`src/rtl/bblock_window.sv`:
```
// Bblock window feeder: turns a framed serial stream into one registered
// 5-sample neighbourhood (g1..g5, centre g3) per sample, zero-padded at frame edges.
module bblock_window #(
  parameter int FRAME_LEN = 16,
  parameter int CNT_W     = 5
) (
  input  logic clk,
  input  logic rst,
  input  logic in_valid,
  input  logic in_sof,
  input  logic in_g,
  input  logic in_x,
  output logic in_ready,
  output logic out_valid,
  output logic g1,
  output logic g2,
  output logic g3,
  output logic g4,
  output logic g5,
  output logic x,
  output logic out_last,
  output logic frame_err
);

  typedef enum logic [1:0] {IDLE, FILL, RUN, FLUSH} state_t;

  localparam logic [CNT_W-1:0] LAST_IDX = CNT_W'(FRAME_LEN - 1);
  localparam logic [CNT_W-1:0] IDX_ONE  = CNT_W'(1);
  localparam logic [CNT_W-1:0] IDX_TWO  = CNT_W'(2);

  state_t           state, state_nx;
  logic [CNT_W-1:0] cnt, cnt_nx;
  logic [4:0]       sr, sr_nx;    // sr[0] holds the newest sample
  logic [2:0]       xs, xs_nx;    // xs[2] is x of the current centre
  logic [4:0]       win_q, win_nx;
  logic             x_q, x_nx;
  logic             ov_nx, last_nx, err_nx;
  logic             accept;

  assign in_ready = (state != FLUSH);
  assign accept   = in_valid && in_ready;

  always_comb begin
    // NOTE: every signal gets a default before the case so no latch is inferred.
    state_nx = state;
    cnt_nx   = cnt;
    sr_nx    = sr;
    xs_nx    = xs;
    ov_nx    = 1'b0;
    last_nx  = 1'b0;
    err_nx   = 1'b0;

    unique case (state)
      IDLE: begin
        if (accept) begin
          if (in_sof) begin
            sr_nx    = {4'b0000, in_g};
            xs_nx    = {2'b00, in_x};
            cnt_nx   = IDX_ONE;
            state_nx = FILL;
          end else begin
            err_nx = 1'b1;
          end
        end
      end

      FILL, RUN: begin
        if (accept) begin
          if (in_sof) begin
            // Restart: pending windows are dropped, sample becomes s[0].
            err_nx   = 1'b1;
            sr_nx    = {4'b0000, in_g};
            xs_nx    = {2'b00, in_x};
            cnt_nx   = IDX_ONE;
            state_nx = FILL;
          end else begin
            sr_nx = {sr[3:0], in_g};
            xs_nx = {xs[1:0], in_x};
            ov_nx = (cnt >= IDX_TWO);
            if (cnt == LAST_IDX) begin
              cnt_nx   = '0;
              state_nx = FLUSH;
            end else begin
              cnt_nx = cnt + IDX_ONE;
              if (cnt == IDX_TWO) state_nx = RUN;
            end
          end
        end
      end

      FLUSH: begin
        // Shift in trailing zero pad; cnt reused as the flush phase.
        sr_nx = {sr[3:0], 1'b0};
        xs_nx = {xs[1:0], 1'b0};
        ov_nx = 1'b1;
        if (cnt == '0) begin
          cnt_nx = IDX_ONE;
        end else begin
          last_nx  = 1'b1;
          cnt_nx   = '0;
          state_nx = IDLE;
        end
      end

      default: state_nx = IDLE;
    endcase

    win_nx = ov_nx ? sr_nx : 5'b00000;
    x_nx   = ov_nx ? xs_nx[2] : 1'b0;
  end

  always_ff @(posedge clk) begin
    if (rst) begin
      // NOTE: shift registers are cleared on reset too, so the first frame's pads read 0.
      state     <= IDLE;
      cnt       <= '0;
      sr        <= '0;
      xs        <= '0;
      win_q     <= '0;
      x_q       <= 1'b0;
      out_valid <= 1'b0;
      out_last  <= 1'b0;
      frame_err <= 1'b0;
    end else begin
      state     <= state_nx;
      cnt       <= cnt_nx;
      sr        <= sr_nx;
      xs        <= xs_nx;
      win_q     <= win_nx;
      x_q       <= x_nx;
      out_valid <= ov_nx;
      out_last  <= last_nx;
      frame_err <= err_nx;
    end
  end

  assign g1 = win_q[4];
  assign g2 = win_q[3];
  assign g3 = win_q[2];
  assign g4 = win_q[1];
  assign g5 = win_q[0];
  assign x  = x_q;

endmodule
```
`config.mk`:
```
export PLATFORM = ihp-sg13g2
export DESIGN_NAME = bblock_window
export DESIGN_NICKNAME = d
export VERILOG_FILES = /design/src/rtl/bblock_window.sv
export SDC_FILE = /design/constraint.sdc
export NUM_CORES = 1
export LEC_CHECK = 0
export BUFFER_PORTS_ARGS = -buffer_cell sg13g2_buf_2
export CAP_MARGIN = 20
export CORE_AREA = 20 20 92 95
export CTS_CLUSTER_SIZE = 5
export DETAILED_ROUTE_END_ITERATION = 6
export DIE_AREA = 0 0 112 115
export PLACE_DENSITY = 0.64
export SETUP_SLACK_MARGIN = 0.2
export SYNTH_ARGS = -nofsm -noshare
export SYNTH_HDL_FRONTEND = slang
export SYNTH_SLANG_ARGS = --single-unit
```
`constraint.sdc`:
```
create_clock -name clk -period 1.4 [get_ports clk]
set_input_delay 0.14 -clock clk [delete_from_list [all_inputs] [get_ports clk]]
set_output_delay 0.14 -clock clk [all_outputs]
set_load 0.02 [all_outputs]
```
==> results of run 1 <==
## cell usage after synthesis
master | n | area, sq um
inv_2 | 1 | 7.258
nor2b_1 | 4 | 36.29
a21oi_2 | 2 | 29.03
dfrbpq_1 | 24 | 1176
tiehi | 1 | 7.258
inv_1 | 4 | 21.77
a22oi_1 | 3 | 32.55
a21o_1 | 1 | 12.70
nand3_1 | 2 | 18.14
a21oi_1 | 15 | 136.1
xnor2_1 | 1 | 14.52
nor2_2 | 2 | 21.77
nand4_1 | 1 | 10.89
o21ai_1 | 15 | 136.1
or3_1 | 1 | 12.70
nor4_1 | 1 | 10.89
and2_1 | 8 | 72.58
buf_2 | 3 | 27.22
or4_1 | 1 | 14.52
nand2b_1 | 3 | 27.22
nor2_1 | 15 | 108.9
buf_1 | 2 | 14.52
nor3_1 | 10 | 90.72
and3_1 | 5 | 63.50
nand2_1 | 7 | 50.80
mux2_1 | 1 | 18.14
buf_4 | 3 | 43.55
## cell families (layout without fill, tap and decap cells)
family                 Yosys count  after routing
other                            1             24
buffers and inverters           13             34
multiplexers                     1              1
XOR/XNOR                         1              1
AND/OR/NAND/NOR                 60             60
flip-flops                      24             24
AO/OA/AOI/OAI                   36             36
## per-layer routing
| layer | GRT usage | vias up |
|---|---|---|
| Metal4 | 0.001182 | 0 |
| Metal1 | - | 551 |
| Metal2 | 0.1107 | 449 |
| Metal5 | 0 | - |
| Metal3 | 0.06849 | 30 |
## power by group
group          internal [W]  switching (W)
sequential         0.000938     0.00000631
clock              0.000132       0.000137
combinational     0.0000279      0.0000504
## final timing paths
path	start	end	slack [ps]	depth (start not counted)
min	rst	xs[0]$_SDFFE_PP0P_	110	2
max	state[0]$_SDFFE_PP0P_	state[0]$_SDFFE_PP0P_	270	7
min reg2reg	xs[2]$_SDFF_PP0_	xs[2]$_SDFF_PP0_	310	2
max reg2reg	state[0]$_SDFFE_PP0P_	state[0]$_SDFFE_PP0P_	270	7
## timing repair
action                                 4_1_cts  5_1_grt
setup buffers                                0        0
setup endpoints to repair                    0        8
gates resized for setup                      0        2
hold buffers                                 0        0
endpoints found under the hold margin        0        0
## metrics by stage
stage	utilization	instance area, sq um	total power [W]	hold slack, ps	cells
floorplan	-	2382	0.001014	254.3	159
global placement	0.4864	2498	0.001030	293.2	175
detailed placement	0.4864	2498	0.001032	296.3	175
CTS	0.5005	2571	0.001303	104.4	180
global route	0.5012	2575	0.001336	116.6	180
finish	0.5012	2575	0.001292	105.3	180
## layout make-up
type	count	area, sq um
fill	323	2562
sequential	24	1176
multi-input combinational	98	919.9
timing repair buffer	24	203.2
tie	24	174.2
clock buffer	5	72.58
inverter	5	29.03
## state kept, by name, indices dropped and copies added, names as in the netlist, 2 cells and up
signal  flops
sr          5
win_q       5
cnt         5
state       2
xs          3
==> metrics.txt, run 1 <==
Area growth syn-to-layout 16.22%; clk_skew between 3 and 4 ps; largest net degree at the start of global routing 9; cells after synthesis ~140; Crit path arrival time approximately 1200 ps; Critical Path RT 1470 ps; CTS buffer count 5; worst-skew pair later-pin latency between 150 and 200 ps; row cnt 19; Buffers on Ports 15; Max-Cap Viols 0; f_max approximately 900 MHz; post-synthesis simple-gate area fraction 0.2433; CTS sink count 24; WL Metal3 between 1.5 and 2 mm; min cycle time layout between 1000 and 1500 ps; max-fanout violation count 0; CP Class reg2reg; period utilization 0.8081; HPWL after DPL 3.028 mm; Pins Over Slew Limit 0; number of global-route vias before repair about 1000; Total GRT Usage 0.04348; tap cells 0; Compound-Gate Fraction of Synth Area 0.1564; RSZ-0062 raised after global routing true; Worst-path clk slew ~40 ps; vias after detailed routing 1030; Avg Cell Area, Syn about 16 sq um; width of the die between 100 and 150 um; post-route setup slack 268.7 ps; Final Hold Vio Count 0; DIE AREA between 10000 and 15000 sq um; XOR/XNOR share of the synthesized area 0.006552; CP peak stage delay ~230 ps; Core Footprint between 5000 and 6000 sq um; synth unique cells 27; CP startpoint kind register; Starting DRT DRC Count roughly 70; final WL 3.772 mm; drt first pass iters 4; Seq/Total Area, Yosys 0.5307; Synth Warn # 1; largest family of logic cells by synthesized area simple AND/OR/NAND/NOR gates; first-pass GRT wire length ~6 mm; initial antenna violation count 0; Crit Path Max Fanout 7; Post-Place Worst Slack roughly 260 ps; H-tree depth 2; # DRC 0; average wire per standard cell roughly 21 um; CP Cell Sequence buf_2 > and2_1 > inv_1 > nand3_1 > a22oi_1 > mux2_1 > nor2_2; Starting Density 0.4313; PwrDens roughly 500 nW/um^2; Worst path slowest cell dfrbpq_1; status completed; Setup-failing EPs final 0; most frequent cells in the layout dfrbpq_1, tiehi, buf_2; diodes inserted 0; Overflow after GRT 0; fin nets between 150 and 200; Bufs on Longest Clock Path 2; Worst Max-Slew Pin Slew 291.9 ps; Final GP Congestion around 0.48; length of routed wiring on Metal2 between 1.5 and 2 mm; DRT antenna net count 0; Max IR drop VDD approximately 0.0024 V; Metal4 wire length between 100 and 150 um; mux cell area share after synthesis 0.008190; ratio of cells with drive above 1 in the final layout 0.1500; Slew HR 0.8836; Bufs and invs on worst path 2; vias per inst approximately 5.7; Mapped Area around 2200 sq um; Top delay family on crit path simple AND/OR/NAND/NOR gates; Vert. Die Dim 115 um; Worst Hold Class in2reg; TNS Setup 0 ps; root buffer cell buf_4; Setup crit end kind register; Seq cells post-synth 24; CTS tree built; top sig layer Metal4; num ports 16; Pleak ~160 nW
Power figures use the tool's default switching activity.
==> run 2, diff against run 1 <==
==> constraint.sdc (replaced) <==
create_clock -name clk -period 1.1 [get_ports clk]
set_input_delay 0.11 -clock clk [delete_from_list [all_inputs] [get_ports clk]]
set_output_delay 0.11 -clock clk [all_outputs]
set_load 0.02 [all_outputs]
==> run 2 against run 1 <==
- wire length increased by 9.5%
- hold slack improved by 2.7 ps
- global-route usage increased by 0.083 points
- clock skew increased by 1.8 ps
- critical path depth decreased by 2
- via count increased by 11%
- clock-buffer cell count increased by 2
- cell area increased by 17%
- sequential power increased by 27%
- flip-flop and latch count unchanged
- largest power group unchanged
==> metrics.txt, run 2 (synthesis results as in run 1) <==
status completed; Crit Path Max Fanout 4; fin nets 213; final core utilization 0.5850; internal power roughly 0.0015 W; average wire per standard cell ~20 um; Setup crit end kind register; Slew HR 0.8866; CP Class reg2reg; CP startpoint kind register; CP Cell Sequence or4_1 > o21ai_1 > a22oi_1 > mux2_1 > nor2_2; row cnt 19; biggest registers after layout cnt x5, sr x5, win_q x5; most frequent cells in the layout buf_1, tiehi, buf_2; Pleak roughly 150 nW; Worst-path clk slew about 50 ps; first-pass GRT wire length approximately 6.2 mm; Reg power frac 0.694; reg-to-reg critical path startpoint cnt[1]$_SDFFE_PP0P_; Crit path arrival time approximately 1100 ps; worst-skew pair later-pin latency roughly 190 ps; H-tree depth 2; Overflow after GRT 0; Max-Cap Viols 0; min cycle time layout just under 1000 ps; CTS buffer count 5; vias after detailed routing between 1000 and 1500; clk_skew about 5.3 ps; Total GRT Usage 0.04431; Critical Path RT 1180 ps; CP peak stage delay 230 ps; num ports 16; P_sw 0.0002801 W; Setup-failing EPs final 0; switching share of power 0.1615; # DRC 0; most common cell after layout, fill and taps aside buf_1; post-route setup slack roughly 130 ps; Pins Over Slew Limit 0; HPWL after DPL ~2.7 mm; Final GP Congestion a little under 0.5; Placement Cell Area 2555 sq um; CTS sink count 24; Starting Density 0.4313; Starting DRT DRC Count 88; hold_sp rst; initial antenna violation count 0; tap cells 0; Worst path slowest cell or4_1; period utilization 0.8862; CTS tree built; TNS Setup 0 ps; Clk pwr share 0.220; Worst Max-Slew Pin Slew roughly 280 ps; max-fanout violation count 0; Bufs on Longest Clock Path 2; fin cells 207; Buffers on Ports 15; Post-Place Worst Slack 71.69 ps; DRT antenna net count 0; f_max 1026 MHz; Final Hold Vio Count 0; Finished Cell Area 3005 sq um; final WL just over 4 mm; DIE AREA between 10000 and 15000 sq um; placed cell count 181; PwrDens slightly below 600 nW/um^2; Vert. Die Dim 115 um; width of the die approximately 110 um; Filler cells roughly 280; RSZ-0062 raised after global routing true; largest net degree at the start of global routing 9; Worst Hold Class in2reg; drt first pass iters 4; Logic pwr share 0.086; CP Launch Point cnt[1]$_SDFFE_PP0P_; number of global-route vias before repair around 1100; Core Footprint between 5000 and 6000 sq um; Area growth syn-to-layout 35.63%; Max IR drop VDD 0.005287 V; root buffer cell buf_4; ratio of cells with drive above 1 in the final layout 0.3140; diodes inserted 0; vias per inst between 5 and 6
==> run 2: changes by cell type in the layout (fill, tap and decap cells not counted), sizes merged <==
cell / change
buf: +27
==> run 2: worst max-delay path: cells and delay by family, from the launching register on <==
family	cells	cell delay, ps
AOI/OAI and AO/OA	2	230
and+or+nand+nor	2	280
DFF	1	200
muxes	1	150
==> run 2: what timing repair did <==
item | CTS | global route
setup buffers | 7 | 12
gates cloned | 0 | 0
resized for setup | 18 | 25
hold buffers | 0 | 0
endpoints found under the setup margin | 21 | 23
pin swaps | 8 | 13
==> run 2: final cells by class <==
| class | count | area (sq um) | share of cell area |
|---|---|---|---|
| clock buffers | 7 | 87.09 | 0.02899 |
| multi-input cells | 98 | 1009 | 0.3357 |
| flip-flops and latches | 24 | 1188 | 0.3955 |
| repair buffers | 49 | 509.8 | 0.1697 |
| tie cells | 24 | 174.2 | 0.05797 |
| inverters | 5 | 36.29 | 0.01208 |
==> run 2: power by group through the flow <==
stage	clock network, W	registers [W]	logic (W)
3_3_place_gp	0	0.00122	0.0000995
4_1_cts	0.000396	0.00120	0.000114
6_report	0.000382	0.00120	0.000150
3_5_place_dp	0	0.00122	0.0000995
2_1_floorplan	0	0.00122	0.0000809
5_1_grt	0.000427	0.00120	0.000163
==> run 2: per-stage QoR <==
step,total power (W),hold slack (ps)
6_report,0.001734,108.0
5_1_grt,0.001792,104.8
4_1_cts,0.001712,40.83
3_5_place_dp,0.001316,259.2
3_3_place_gp,0.001315,255.5
2_1_floorplan,0.001296,224.3
==> run 2: per-layer routing <==
layer,wire length (um),up-vias,global-route usage,share of wire
Metal2,2261,496,0.1190,0.55
Metal5,0,-,0,0
Metal3,1725,42,0.06623,0.42
Metal1,-,604,-,-
Metal4,144,0,0,0.035
==> run 2: path summary, 6_finish.rpt <==
kind	to	cells past startpoint	slack, ps
max	state[0]$_SDFFE_PP0P_	5	130
min	sr[2]$_SDFF_PP0_	3	110
max reg2reg	state[0]$_SDFFE_PP0P_	5	130
min reg2reg	xs[1]$_SDFFE_PP0P_	2	300
==> run 3, diff against run 2 <==
--- a/config.mk
+++ b/config.mk
@@ -8,6 +8,7 @@
 export BUFFER_PORTS_ARGS = -buffer_cell sg13g2_buf_2
 export CAP_MARGIN = 20
 export CORE_AREA = 20 20 92 95
+export CTS_BUF_LIST = sg13g2_buf_4
 export CTS_CLUSTER_SIZE = 5
 export DETAILED_ROUTE_END_ITERATION = 6
 export DIE_AREA = 0 0 112 115
==> run 3 against run 2 <==
- via count fell by 0.53%
- hold slack worse by 0.79 ps
- cell area down 0.36%
- clock skew shrank 0.60 ps
- wire length is 0.34% lower
- fmax fell by 1.1%
- total power fell by 0.77%
- sequential power barely moved
- register-to-register slack about the same
==> metrics.txt, run 3 (synthesis results as in run 1) <==
Max-Cap Viols 0; Starting Density 0.4313; number of global-route vias before repair roughly 1100; H-tree depth 2; largest net degree at the start of global routing 9; num ports 16; width of the die ~110 um; initial antenna violation count 0; Area growth syn-to-layout 35.14%; Worst-path clk slew around 50 ps; f_max between 1000 and 1500 MHz; drt first pass iters 4; clk_skew between 4 and 5 ps; most frequent cells in the layout tiehi, buf_1, buf_2; HPWL after DPL between 2 and 3 mm; Bufs on Longest Clock Path 2; CP peak stage delay between 200 and 250 ps; Worst Max-Slew Pin Slew between 200 and 300 ps; Final GP Congestion a little under 0.5; Crit Path Max Fanout 5; biggest registers after layout cnt x5, sr x5, win_q x5; Slew HR 0.8867; Setup crit end kind register; Starting DRT DRC Count ~100; period utilization 0.8965; vias per inst around 5.5; final WL 4.116 mm; ratio of cells with drive above 1 in the final layout 0.3155; # DRC 0; CP startpoint kind register; average wire per standard cell 19.98 um; Crit path arrival time 1060 ps; status completed; PwrDens roughly 570 nW/um^2; Max IR drop VDD roughly 0.0053 V; Pins Over Slew Limit 0; root buffer cell buf_4; Buffers on Ports 15; most common cell after layout, fill and taps aside tiehi; Total GRT Usage 0.04431; RSZ-0062 raised after global routing true; vias after detailed routing around 1100; CTS tree built; CP Cell Sequence or4_1 > o21ai_1 > a22oi_1 > mux2_1 > nor2_2; Vert. Die Dim between 100 and 150 um; Hold-fix buffers, CTS 0; worst-skew pair later-pin latency around 190 ps; CTS sink count 24; TNS Setup 0 ps; Filler cells approximately 280; Final Hold Vio Count 0; r2r setup slk 110 ps; row cnt 19; DIE AREA between 10000 and 15000 sq um; Setup-failing EPs final 0; Final Power about 0.0017 W; fin nets ~210; DRT antenna net count 0; diodes inserted 0; Worst path slowest cell or4_1; CP Class reg2reg; Core Footprint 5137 sq um; Critical Path RT between 1000 and 1500 ps; CTS buffer count 5; Overflow after GRT 0; max-fanout violation count 0; first-pass GRT wire length around 6.2 mm; Pleak 150.0 nW; hold_ws around 110 ps; Worst Hold Class in2reg; tap cells 0; min cycle time layout around 990 ps
==> run 3: changes by cell type in the layout (fill, tap and decap cells not counted) <==
cell / before / now
buf_1: 25 / 22
inv_1: 2 / 4
==> run 3: path summary, 6_finish.rpt <==
kind	from	end	cells past startpoint
max reg2reg	cnt[1]$_SDFFE_PP0P_	state[0]$_SDFFE_PP0P_	5
min	rst	sr[2]$_SDFF_PP0_	3
min reg2reg	xs[1]$_SDFFE_PP0P_	xs[1]$_SDFFE_PP0P_	2
max	cnt[1]$_SDFFE_PP0P_	state[0]$_SDFFE_PP0P_	5
==> run 3: critical path: cells and delay by family (launching register included) <==
kind | cells | cell delay [ps]
AOI/OAI and AO/OA | 2 | 240
DFF | 1 | 210
muxes | 1 | 150
and+or+nand+nor | 2 | 280
==> run 3: layer usage <==
layer | track usage | wire, um | vias to the layer above
Metal1 | - | - | 601
Metal2 | 0.1190 | 2272 | 502
Metal3 | 0.06623 | 1716 | 33
Metal4 | 0 | 127 | 0
Metal5 | 0 | 0 | -
==> run 3: report_power, final <==
part	internal, W	total (W)	switching (W)
clock	0.000173	0.000368	0.000195
combinational	0.0000703	0.000150	0.0000796
sequential	0.00120	0.00120	0.00000754
total	0.00144	0.00172	0.000282
==> run 3: stage by stage <==
| stage | utilization | std cells | cell area [sq um] | setup WS, ps |
|---|---|---|---|---|
| floorplan | - | 159 | 2406 | 169.8 |
| global placement | 0.4974 | 181 | 2555 | 86.93 |
| detailed placement | 0.4974 | 181 | 2555 | 71.69 |
| CTS | 0.5408 | 195 | 2778 | 143.7 |
| global route | 0.5828 | 206 | 2994 | 39.04 |
| finish | 0.5828 | 206 | 2994 | 113.9 |
==> run 3: area by class of cell <==
type | instances | area, sq um | area share
sequential | 24 | 1188 | 0.3970
inverter | 5 | 36.29 | 0.01212
clock inverter | 2 | 10.89 | 0.003636
timing repair buffer | 48 | 502.6 | 0.1679
clock buffer | 5 | 72.58 | 0.02424
multi-input combinational | 98 | 1009 | 0.3370
tie | 24 | 174.2 | 0.05818
==> run 3: what timing repair did <==
action / CTS / global route
endpoints found under the hold margin: 0 / 0
resized for setup: 18 / 25
endpoints found under the setup margin: 21 / 23
pin swaps: 8 / 12
gates cloned: 0 / 0
setup buffers: 7 / 11
